--- src/rtl/uart_pkg.sv ---
// rtl/uart_pkg.sv - shared encodings and frame-length helper for the UART message streamer
package uart_pkg;

   // Parity selection encoding
   localparam int PAR_NONE = 0;
   localparam int PAR_ODD  = 1;
   localparam int PAR_EVEN = 2;

   // Byte sequencing / frame serialisation states
   typedef enum logic [2:0] {
      ST_IDLE,
      ST_LOAD,
      ST_START,
      ST_DATA,
      ST_PAR,
      ST_STOP
   } tx_state_t;

   // Number of bit periods in one frame: start + data + optional parity + stop
   function automatic int frame_bits(input int data_bits, input int parity, input int stop_bits);
      return 1 + data_bits + ((parity != PAR_NONE) ? 1 : 0) + stop_bits;
   endfunction

endpackage

--- src/rtl/uart_frame_tx.sv ---
// rtl/uart_frame_tx.sv - single-frame UART serialiser with load/start handshake and end-of-frame strobe
module uart_frame_tx
   import uart_pkg::*;
#(
   parameter int CLK_DIV   = 87,
   parameter int DATA_BITS = 8,
   parameter int PARITY    = PAR_NONE,
   parameter int STOP_BITS = 1
) (
   input  logic                 i_clk,
   input  logic                 i_rst,
   input  logic                 i_start,
   input  logic                 i_more,
   input  logic [DATA_BITS-1:0] i_data,
   output logic                 o_done,
   output logic                 o_txd
);

   localparam int FRAME_BITS = frame_bits(DATA_BITS, PARITY, STOP_BITS);
   localparam int CW         = $clog2(CLK_DIV);
   localparam int BW         = $clog2(FRAME_BITS);

   localparam logic [CW-1:0] DIV_LAST  = CW'(CLK_DIV - 1);
   localparam logic [BW-1:0] LAST_DATA = BW'(DATA_BITS);
   localparam logic [BW-1:0] LAST_BIT  = BW'(FRAME_BITS - 1);

   tx_state_t              r_state;
   logic [CW-1:0]          r_cnt;
   logic [BW-1:0]          r_bit;
   logic [DATA_BITS-1:0]   r_shift;
   logic                   r_par;
   logic                   r_txd;

   logic                   w_bit_end;
   logic [DATA_BITS-1:0]   w_shift_next;

   // r_bit holds the position within the frame: 0 = start, 1..DATA_BITS = data, then parity/stop
   assign w_bit_end    = (r_cnt == DIV_LAST);
   assign w_shift_next = r_shift >> 1;
   assign o_done       = (r_state == ST_STOP) && w_bit_end && (r_bit == LAST_BIT);
   assign o_txd        = r_txd;

   // Frame FSM: LOAD captures the byte, then each bit is held for CLK_DIV cycles
   always_ff @(posedge i_clk) begin
      if (i_rst) begin
         r_state <= ST_IDLE;
         r_cnt   <= '0;
         r_bit   <= '0;
         r_shift <= '0;
         r_par   <= 1'b0;
         r_txd   <= 1'b1;
      end else begin
         case (r_state)
            ST_IDLE: begin
               r_txd <= 1'b1;
               if (i_start) r_state <= ST_LOAD;
            end
            ST_LOAD: begin
               r_shift <= i_data;
               r_par   <= (PARITY == PAR_ODD) ? ~^i_data : ^i_data;
               r_txd   <= 1'b0;
               r_cnt   <= '0;
               r_bit   <= '0;
               r_state <= ST_START;
            end
            ST_START: begin
               if (w_bit_end) begin
                  r_cnt   <= '0;
                  r_bit   <= r_bit + 1'b1;
                  r_txd   <= r_shift[0];
                  r_state <= ST_DATA;
               end else begin
                  r_cnt <= r_cnt + 1'b1;
               end
            end
            ST_DATA: begin
               if (w_bit_end) begin
                  r_cnt <= '0;
                  r_bit <= r_bit + 1'b1;
                  if (r_bit == LAST_DATA) begin
                     if (PARITY != PAR_NONE) begin
                        r_txd   <= r_par;
                        r_state <= ST_PAR;
                     end else begin
                        r_txd   <= 1'b1;
                        r_state <= ST_STOP;
                     end
                  end else begin
                     r_shift <= w_shift_next;
                     r_txd   <= w_shift_next[0];
                  end
               end else begin
                  r_cnt <= r_cnt + 1'b1;
               end
            end
            ST_PAR: begin
               if (w_bit_end) begin
                  r_cnt   <= '0;
                  r_bit   <= r_bit + 1'b1;
                  r_txd   <= 1'b1;
                  r_state <= ST_STOP;
               end else begin
                  r_cnt <= r_cnt + 1'b1;
               end
            end
            ST_STOP: begin
               if (w_bit_end) begin
                  r_cnt <= '0;
                  if (r_bit == LAST_BIT) begin
                     r_bit   <= '0;
                     r_state <= i_more ? ST_LOAD : ST_IDLE;
                  end else begin
                     r_bit <= r_bit + 1'b1;
                  end
               end else begin
                  r_cnt <= r_cnt + 1'b1;
               end
            end
            default: begin
               r_txd   <= 1'b1;
               r_state <= ST_IDLE;
            end
         endcase
      end
   end

endmodule

--- src/rtl/uart_msg_streamer.sv ---
// rtl/uart_msg_streamer.sv - message buffer, period timer and byte sequencer feeding a UART frame serialiser
module uart_msg_streamer
   import uart_pkg::*;
#(
   parameter int CLK_DIV   = 87,
   parameter int DATA_BITS = 8,
   parameter int PARITY    = PAR_NONE,
   parameter int STOP_BITS = 1,
   parameter int MSG_DEPTH = 16,
   parameter int PERIOD    = 10000000,
   localparam int AW       = $clog2(MSG_DEPTH)
) (
   input  logic                 i_clk,
   input  logic                 i_rst,
   input  logic                 i_enable,
   input  logic                 i_trigger,
   input  logic [AW:0]          i_msg_len,
   input  logic                 i_wr_en,
   input  logic [AW-1:0]        i_wr_addr,
   input  logic [DATA_BITS-1:0] i_wr_data,
   output logic                 o_txd,
   output logic                 o_busy,
   output logic                 o_byte_done,
   output logic                 o_msg_done,
   output logic [AW-1:0]        o_byte_idx
);

   localparam int            PW        = $clog2(PERIOD);
   localparam logic [PW-1:0] PER_LAST  = PW'(PERIOD - 1);
   localparam logic [AW:0]   DEPTH_LEN = (AW + 1)'(MSG_DEPTH);

   logic [DATA_BITS-1:0] r_mem [MSG_DEPTH];
   logic [PW-1:0]        r_per;
   logic                 r_busy;
   logic [AW-1:0]        r_idx;
   logic [AW:0]          r_len;
   logic                 r_byte_done;
   logic                 r_msg_done;

   logic                 w_tick;
   logic [AW:0]          w_len;
   logic                 w_accept;
   logic                 w_last;
   logic                 w_frame_done;
   logic [DATA_BITS-1:0] w_rd_data;

   assign w_tick    = i_enable && (r_per == PER_LAST);
   assign w_len     = (i_msg_len > DEPTH_LEN) ? DEPTH_LEN : i_msg_len;
   assign w_accept  = !r_busy && (w_tick || i_trigger) && (w_len != '0);
   assign w_last    = ({1'b0, r_idx} == (r_len - 1'b1));
   // Combinational read: a same-cycle write lands after this value is captured, so LOAD sees old data
   assign w_rd_data = r_mem[r_idx];

   assign o_busy      = r_busy;
   assign o_byte_done = r_byte_done;
   assign o_msg_done  = r_msg_done;
   assign o_byte_idx  = r_idx;

   // Message buffer write port; contents deliberately survive reset
   always_ff @(posedge i_clk) begin
      if (i_wr_en) r_mem[i_wr_addr] <= i_wr_data;
   end

   // Free-running period timer, parked at zero while periodic mode is off
   always_ff @(posedge i_clk) begin
      if (i_rst || !i_enable) begin
         r_per <= '0;
      end else if (r_per == PER_LAST) begin
         r_per <= '0;
      end else begin
         r_per <= r_per + 1'b1;
      end
   end

   // Byte sequencer: accept a start only when idle, step through bytes on each frame end
   always_ff @(posedge i_clk) begin
      if (i_rst) begin
         r_busy      <= 1'b0;
         r_idx       <= '0;
         r_len       <= '0;
         r_byte_done <= 1'b0;
         r_msg_done  <= 1'b0;
      end else begin
         r_byte_done <= 1'b0;
         r_msg_done  <= 1'b0;
         if (w_accept) begin
            r_busy <= 1'b1;
            r_len  <= w_len;
            r_idx  <= '0;
         end else if (r_busy && w_frame_done) begin
            r_byte_done <= 1'b1;
            if (w_last) begin
               r_msg_done <= 1'b1;
               r_busy     <= 1'b0;
            end else begin
               r_idx <= r_idx + 1'b1;
            end
         end
      end
   end

   uart_frame_tx #(
      .CLK_DIV  (CLK_DIV),
      .DATA_BITS(DATA_BITS),
      .PARITY   (PARITY),
      .STOP_BITS(STOP_BITS)
   ) u_frame_tx (
      .i_clk  (i_clk),
      .i_rst  (i_rst),
      .i_start(w_accept),
      .i_more (!w_last),
      .i_data (w_rd_data),
      .o_done (w_frame_done),
      .o_txd  (o_txd)
   );

endmodule
--- config.mk ---
export PLATFORM = asap7
export DESIGN_NAME = uart_msg_streamer
export DESIGN_NICKNAME = d
export VERILOG_FILES = /design/src/rtl/uart_pkg.sv /design/src/rtl/uart_frame_tx.sv /design/src/rtl/uart_msg_streamer.sv
export SDC_FILE = /design/constraint.sdc
export NUM_CORES = 1
export LEC_CHECK = 0
export BUFFER_PORTS_ARGS = -buffer_cell BUFx2_ASAP7_75t_R
export CAP_MARGIN = 20
export CORE_MARGIN = 1
export CORE_UTILIZATION = 62
export CORNER = TC
export DETAILED_ROUTE_END_ITERATION = 7
export GPL_TIMING_DRIVEN = 1
export MAX_ROUTING_LAYER = M5
export PLACE_DENSITY = 0.8
export SETUP_SLACK_MARGIN = 10.0
export SLEW_MARGIN = 30
export SYNTH_ARGS = -nofsm -noshare
export SYNTH_HDL_FRONTEND = slang
export SYNTH_SLANG_ARGS = --single-unit
--- constraint.sdc ---
# times in ps, capacitances in fF
create_clock -name i_clk -period 418 [get_ports i_clk]
set_input_delay 125.4 -clock i_clk [delete_from_list [all_inputs] [get_ports i_clk]]
set_output_delay 125.4 -clock i_clk [all_outputs]
set_load 1 [all_outputs]
==> metrics.txt, run 1 <==
Worst Tran Pin Value=244 ps; worst slew margin relative to its limit=0.238; DR pass1 iterations=4; final setup TNS=0 ps; critical path data arrival time=449 ps; Min Clock Period, post-route=372 ps; weighted congestion at the end of routability-driven global placement=between 0.5 and 0.6; Final HPWL DP=1570 um; final slew viol count=0; largest family of logic cells by synthesized area=simple AND/OR/NAND/NOR gates; vias=8929; achievable frequency=2690 MHz; maximum number of pins on one net before global-route repair=87; count of nets after finishing=1080; IR drop worst, VDD=approximately 4.3 mV; vias in the first global route=8103; asr flop ratio synth=0; element type at the critical path start=flip-flop; Critical Path Fanout Max=86; fraction of post-synthesis cell area in the top cell type by area=0.415; violation count after the first detailed-routing iteration=235; post-synthesis instance total=1068; synthesized net count=roughly 1100; standard cell core area=214 sq um; capturing element of the worst setup path=u_frame_tx.r_shift[5]$_SDFFE_PP0P_; outcome=complete, no violations; Leak=122 nW; worst hold path class=in -> reg; Final Skew=7.15 ps; CTS Hold Buffers Added=0; kind of end point of the critical path=flip-flop; critical path buffer and inverter count=1; fillers=1132; width of the die=16.7 um; final routed wirelength across all metal layers=2330 um; capturing point of the worst reg2reg path=u_frame_tx.r_shift[5]$_SDFFE_PP0P_; remaining number of nets flagged by the antenna check after routing=0; Distinct cells, synth=32; total of max-cap violations=0; most common flop cell mapped by yosys=DFFHQNx1_ASAP7_75t_R; count leader, synth=DFFHQNx1_ASAP7_75t_R; final hold violation count=0; xor/xnor cell area share of the yosys netlist=0.0107; Seq cells post-synth=191; CP delay by family, top=compound AO/OA/AOI/OAI gates; Synth Warn #=1; Power Density=about 11000 nW/um^2; Post-Place Setup Slack=52.7 ps; overflow left after global routing=0; leading post-synthesis cells by instance count=DFFHQNx1_ASAP7_75t_R, NAND2x1_ASAP7_75t_R, INVx1_ASAP7_75t_R, OA21x2_ASAP7_75t_R, AO21x1_ASAP7_75t_R; num ports=30; Num Clock Sinks=191; post-synthesis simple-gate area fraction=0.276; Clk Latency, worst-skew pair=87 ps; Port Buf Inserts=29; final worst-path setup slack=46.3 ps; final standard cell count with taps included and fillers excluded=1178; Longest Clk Path Bufs=2; number of design rule violations left after detail routing=0; compound-cell area share of the yosys netlist=0.225; slack of the worst reg-to-reg path=46 ps; Final period util=0.889; cell at the slowest stage of the critical path=OA211x2_ASAP7_75t_R; adder and majority gate portion of the synthesized area=0; Clock Root Buffer=BUFx4_ASAP7_75t_R; clock slew at reported path FFs=roughly 19 ps; proportion of synthesized chip area in sequential cells=0.415; Avg WL per Cell=1.98 um; DP Cell Count=~1100; class of the most critical setup path=reg -> reg; per-instance average area after synthesis=about 0.13 sq um; CTS tree=built; starting density of the core=0.627; height of the chip=around 17 um; list of cells traversed by the critical path=BUFx6f, OA211x2, OA33x2, AND3x1, AO221x1; per-cell via count in the routed design=7.58; RSZ-0062 raised after global routing=no; fraction of layout instances using a drive strength above 1=0.280; top area cells in the synthesized netlist=DFFHQNx1_ASAP7_75t_R, NAND2x1_ASAP7_75t_R, OA21x2_ASAP7_75t_R, OA211x2_ASAP7_75t_R, AO21x1_ASAP7_75t_R; final count of negative-setup-slack endpoints=0; # rows=54; number of post-CTS setup repair buffers=0; die area=279 sq um; total CTS buffers=17; largest stage delay on the critical path=~100 ps; # H-tree levels=4; count of cell instances traversed by the critical path=5; number of antenna cells inserted=0; post-synthesis instance area=approximately 130 sq um; required time of the critical path=495 ps; Area Overhead vs Synth=5.78%; wire length of the first global-routing pass=3820 um; count of instances resized after the clock tree is built=0; worst reg2reg path depth=5; Total GRT Usage=0.133; area leader, netlist=DFFHQNx1_ASAP7_75t_R
-- state kept, by name, summed over array words and instances (netlist names), named ones only --
name / count
r_mem: 128
r_per: 24
u_frame_tx.r_shift: 8
u_frame_tx.r_cnt: 7
r_len: 5
o_byte_idx: 4
u_frame_tx.r_bit: 4
u_frame_tx.r_state: 3
o_busy: 1
o_byte_done: 1
o_msg_done: 1
u_frame_tx.o_txd: 1
-- how the worst min path moves through the flow --
| stage | start | end | depth (start not counted) |
|---|---|---|---|
| after global placement | r_mem[10][0]$_DFFE_PP_ | r_mem[10][0]$_DFFE_PP_ | 2 |
| after detailed placement | r_mem[10][3]$_DFFE_PP_ | r_mem[10][3]$_DFFE_PP_ | 2 |
| after floorplan | r_per[10]$_SDFF_PP0_ | r_per[10]$_SDFF_PP0_ | 2 |
| after CTS | i_enable | r_per[3]$_SDFF_PP0_ | 2 |
| after global routing | i_enable | r_per[3]$_SDFF_PP0_ | 2 |
| final | i_enable | r_per[3]$_SDFF_PP0_ | 2 |
-- cell families after synthesis --
family / Yosys count
AND/OR/NAND/NOR: 409
XOR/XNOR: 9
flip-flops: 191
AO/OA/AOI/OAI: 283
buffers and inverters: 176
-- power breakdown --
group          leakage, nW  total, mW  switching [mW]  internal, mW
combinational         70.6      0.358           0.147         0.211
clock                 8.65      0.473           0.204         0.269
sequential            43.1      0.780          0.0750         0.705
total                  122       1.61           0.425          1.19
-- cell type report --
class,count,area [sq um],share of cell area
clock buffers,24,5.19,0.0365
multi-input cells,701,68.7,0.484
repair buffers,46,3.78,0.0266
clock inverters,7,1.09,0.00770
well taps,108,3.15,0.0222
inverters,101,4.42,0.0311
flip-flops and latches,191,55.7,0.392
-- through the flow --
stage / power (mW) / instance area, sq um / utilization / hold slack (ps)
after floorplan: 1.12 / 134 / - / 63.0
after global placement: 1.15 / 136 / 0.634 / 64.8
after detailed placement: 1.15 / 136 / 0.634 / 65.0
after CTS: 1.61 / 142 / 0.663 / 55.3
after global routing: 1.65 / 142 / 0.663 / 55.0
final: 1.61 / 142 / 0.663 / 59.3
-- layout by cell type (no fill, tap or decap), types with 4 or more instances in the layout --
cell type	n
AND2x2_ASAP7_75t_R	22
AND3x1_ASAP7_75t_R	56
AND4x1_ASAP7_75t_R	16
AND5x1_ASAP7_75t_R	5
AO21x1_ASAP7_75t_R	80
AO221x1_ASAP7_75t_R	8
AO32x1_ASAP7_75t_R	4
AOI21x1_ASAP7_75t_R	4
BUFx10_ASAP7_75t_R	18
BUFx2_ASAP7_75t_R	30
BUFx3_ASAP7_75t_R	15
DFFHQNx1_ASAP7_75t_R	189
INVx1_ASAP7_75t_R	101
NAND2x1_ASAP7_75t_R	155
NOR2x1_ASAP7_75t_R	70
OA211x2_ASAP7_75t_R	73
OA21x2_ASAP7_75t_R	87
OA33x2_ASAP7_75t_R	7
OAI21x1_ASAP7_75t_R	14
OR2x2_ASAP7_75t_R	18
OR3x1_ASAP7_75t_R	36
OR4x1_ASAP7_75t_R	18
OR5x1_ASAP7_75t_R	6
XNOR2x2_ASAP7_75t_R	6
-- metal layers --
metal	GRT usage	wire, um
M5	0.0231	54
M7	-	0
M2	0.257	952
M6	-	0
M3	0.200	1130
M4	0.0207	199
No activity file was read; power rests on OpenSTA's default activity.
==> inputs of run 2 (changes only) <==
--- a/config.mk
+++ b/config.mk
@@ -6,7 +6,7 @@
 export NUM_CORES = 1
 export LEC_CHECK = 0
 export BUFFER_PORTS_ARGS = -buffer_cell BUFx2_ASAP7_75t_R
-export CAP_MARGIN = 20
+export CAP_MARGIN = 5
 export CORE_MARGIN = 1
 export CORE_UTILIZATION = 62
 export CORNER = TC
@@ -18,4 +18,6 @@
 export SLEW_MARGIN = 30
 export SYNTH_ARGS = -nofsm -noshare
 export SYNTH_HDL_FRONTEND = slang
+export SYNTH_HIERARCHICAL = 1
+export SYNTH_MINIMUM_KEEP_SIZE = 0
 export SYNTH_SLANG_ARGS = --single-unit
==> metrics.txt, run 2 <==
count of nets after finishing=1092 (was 1080); vias=8817 (was 8929); adder and majority gate portion of the synthesized area=0 (unchanged); Worst Tran Pin Value=164 ps (was 244 ps); asr flop ratio synth=0 (unchanged); worst reg2reg path depth=9 (was 5); cell at the slowest stage of the critical path=DFFHQNx1_ASAP7_75t_R (was OA211x2_ASAP7_75t_R); required time of the critical path=496 ps (was 495 ps); remaining number of nets flagged by the antenna check after routing=0 (unchanged); Post-Place Cell Area=136 sq um (about the same); sequential share of power=0.493 (was 0.484); per-cell via count in the routed design=7.40 (was 7.58); final setup TNS=0 ps (unchanged); largest family of logic cells by synthesized area=simple AND/OR/NAND/NOR gates (unchanged); compound-cell area share of the yosys netlist=0.225 (about the same); Port Buf Inserts=29 (unchanged); Final period util=0.877 (was 0.889); area of the multi-input gates=68.8 sq um (was 68.7 sq um); xor/xnor cell area share of the yosys netlist=0.00964 (was 0.0107); count of instances resized after the clock tree is built=0 (unchanged); area leader, netlist=DFFHQNx1_ASAP7_75t_R (unchanged); most common flop cell mapped by yosys=DFFHQNx1_ASAP7_75t_R (unchanged); width of the die=16.7 um (about the same); total of max-cap violations=0 (unchanged); slack of the worst reg-to-reg path=51 ps (was 46 ps); WL M3=1150 um (was 1130 um); fraction of layout instances using a drive strength above 1=0.266 (was 0.280); violation count after the first detailed-routing iteration=246 (was 235); IR drop worst, VDD=3.50 mV (was 4.31 mV); Distinct cells, synth=36 (was 32); DR pass1 iterations=4 (unchanged); Avg WL per Cell=1.95 um (was 1.98 um); Leak=121 nW (was 122 nW); final hold violation count=0 (unchanged); number of antenna cells inserted=0 (unchanged); portion of total power attributed to the clock network=0.266 (was 0.293); part of the power in combinational logic=0.241 (was 0.222); weighted congestion at the end of routability-driven global placement=0.623 (was 0.594); worst hold path class=reg -> reg (was in -> reg); proportion of synthesized chip area in sequential cells=0.414 (was 0.415); leading post-synthesis cells by instance count=DFFHQNx1_ASAP7_75t_R, NAND2x1_ASAP7_75t_R, INVx1_ASAP7_75t_R, AO21x1_ASAP7_75t_R, OA21x2_ASAP7_75t_R (was DFFHQNx1_ASAP7_75t_R, NAND2x1_ASAP7_75t_R, INVx1_ASAP7_75t_R, OA21x2_ASAP7_75t_R, AO21x1_ASAP7_75t_R); final slew viol count=0 (unchanged); routed length on M4=157 um (was 199 um); Clk Latency, worst-skew pair=87 ps (about the same); Longest Clk Path Bufs=2 (unchanged); biggest regs=r_mem (128), r_per (24), u_frame_tx/r_shift (8) (was r_mem (128), r_per (24), u_frame_tx.r_shift (8)); top area cells in the synthesized netlist=DFFHQNx1_ASAP7_75t_R, NAND2x1_ASAP7_75t_R, OA21x2_ASAP7_75t_R, OA211x2_ASAP7_75t_R, AO21x1_ASAP7_75t_R (unchanged); Critical Path Fanout Max=7 (was 86); leading cell type in the layout, fill and taps excluded=DFFHQNx1_ASAP7_75t_R (unchanged); DP Cell Count=1159 (was 1147); maximum number of pins on one net before global-route repair=65 (was 87); register area=55.7 sq um (unchanged); Area Overhead vs Synth=5.44% (was 5.78%); leading cell types in the layout, fill and taps excluded=DFFHQNx1_ASAP7_75t_R, NAND2x1_ASAP7_75t_R, INVx1_ASAP7_75t_R, AO21x1_ASAP7_75t_R, OA21x2_ASAP7_75t_R (was DFFHQNx1_ASAP7_75t_R, NAND2x1_ASAP7_75t_R, INVx1_ASAP7_75t_R, OA21x2_ASAP7_75t_R, AO21x1_ASAP7_75t_R); clock slew at reported path FFs=19 ps (about the same); class of the most critical setup path=reg -> reg (unchanged); overflow left after global routing=0 (unchanged); Power Density=11300 nW/um^2 (about the same); element type at the critical path start=flip-flop (unchanged); Post-Place Setup Slack=29.4 ps (was 52.7 ps); list of cells traversed by the critical path=OR5x1, OR3x1, OR5x1, AND2x2, INVx2, OR3x1, INVx1, OR4x1, OA211x2 (was BUFx6f, OA211x2, OA33x2, AND3x1, AO221x1); Synth Warn #=33 (was 1); P_int=1.13 mW (was 1.19 mW); achievable frequency=2730 MHz (was 2690 MHz); Clock Root Buffer=BUFx4_ASAP7_75t_R (unchanged); wire length of the first global-routing pass=3830 um (was 3820 um); number of post-CTS setup repair buffers=0 (unchanged); Min Clock Period, post-route=367 ps (was 372 ps); worst hold slack=58.1 ps (was 59.3 ps); num ports=30 (unchanged); Seq cells post-synth=191 (unchanged); CTS tree=built (unchanged); post-synthesis instance area=135 sq um (was 134 sq um); Num Clock Sinks=191 (unchanged); CTS Hold Buffers Added=0 (unchanged); sum of routed wire segments on M2=987 um (was 952 um); standard cell core area=214 sq um (unchanged); vias in the first global route=8209 (was 8103); total CTS buffers=17 (unchanged); largest stage delay on the critical path=68 ps (was 100 ps); fillers=1181 (was 1132); number of design rule violations left after detail routing=0 (unchanged); top register by number of flip-flops=r_mem (unchanged); Switching Share=0.299 (was 0.264); final routed wirelength across all metal layers=2330 um (about the same); max FFs per register=128 (unchanged); post-synthesis simple-gate area fraction=0.277 (was 0.276); count leader, synth=DFFHQNx1_ASAP7_75t_R (unchanged); height of the chip=16.7 um (about the same); post-synthesis instance total=1081 (was 1068); # rows=54 (unchanged); Total GRT Usage=0.133 (about the same); worst slew margin relative to its limit=0.486 (was 0.238); fin area=142 sq um (about the same); per-instance average area after synthesis=0.125 sq um (was 0.126 sq um); # H-tree levels=4 (unchanged); critical path data arrival time=444 ps (was 449 ps); RSZ-0062 raised after global routing=no (unchanged); die area=280 sq um (was 279 sq um); Final Skew=7.28 ps (was 7.15 ps); fraction of post-synthesis cell area in the top cell type by area=0.414 (was 0.415); outcome=complete, no violations (unchanged); kind of end point of the critical path=flip-flop (unchanged); synthesized net count=1103 (was 1090); final standard cell count with taps included and fillers excluded=1191 (was 1178); Final HPWL DP=1540 um (was 1570 um); final count of negative-setup-slack endpoints=0 (unchanged); starting density of the core=0.629 (was 0.627); switching component of the power=0.480 mW (was 0.425 mW); number of cells traversed by the worst hold path=1 (was 2); final worst-path setup slack=51.5 ps (was 46.3 ps)
[run 2: worst max-delay path, delay by kind of cell (launching register included)]
kind | cells | cell delay (ps)
flops | 1 | 68
simple gates | 6 | 224
buf+inv | 2 | 30
compound gates | 1 | 35
[run 2: worst paths after layout]
check / from / to
setup / recovery: r_per[0]$_SDFF_PP0_ / u_frame_tx/r_state[0]$_SDFFE_PP0P_
hold / removal: u_frame_tx/r_shift[6]$_SDFFE_PP0P_ / u_frame_tx/r_shift[6]$_SDFFE_PP0P_
setup reg to reg: r_per[0]$_SDFF_PP0_ / u_frame_tx/r_state[0]$_SDFFE_PP0P_
hold reg to reg: u_frame_tx/r_shift[6]$_SDFFE_PP0P_ / u_frame_tx/r_shift[6]$_SDFFE_PP0P_
[run 2: power by group through the flow]
stage               sequential (mW)  clock [mW]  combinational (mW)
finish                        0.792       0.428               0.386
global route                  0.798       0.446               0.406
CTS                           0.793       0.430               0.385
detailed placement            0.812           0               0.383
global placement              0.811           0               0.379
floorplan                     0.799           0               0.363
[run 2: logic make-up (layout without fill, tap and decap cells)]
| logic type | Yosys count | after routing |
|---|---|---|
| flops | 191 | 191 |
| compound gates | 290 | 290 |
| buf+inv | 177 | 179 |
| xor+xnor | 8 | 8 |
| simple gates | 415 | 415 |
[run 2: final cells by class]
class / count / area share
timing repair buffer: 41 / 0.0231
clock inverter: 15 / 0.0206
tap: 108 / 0.0222
inverter: 106 / 0.0330
sequential: 191 / 0.392
clock buffer: 17 / 0.0237
multi-input combinational: 713 / 0.485
[run 2: stage by stage]
stage | power [mW] | util
floorplan | 1.16 | -
global placement | 1.19 | 0.634
detailed placement | 1.19 | 0.634
CTS | 1.61 | 0.663
global route | 1.65 | 0.663
finish | 1.61 | 0.663
[run 2: layer usage]
layer | global-route usage | vias to the layer above | part of all wire
M7 | - | - | 0
M6 | - | 0 | 0
M5 | 0.0180 | 0 | 0.016
M4 | 0.0232 | 50 | 0.067
M3 | 0.206 | 334 | 0.49
M2 | 0.253 | 4812 | 0.42
M1 | - | 3621 | -
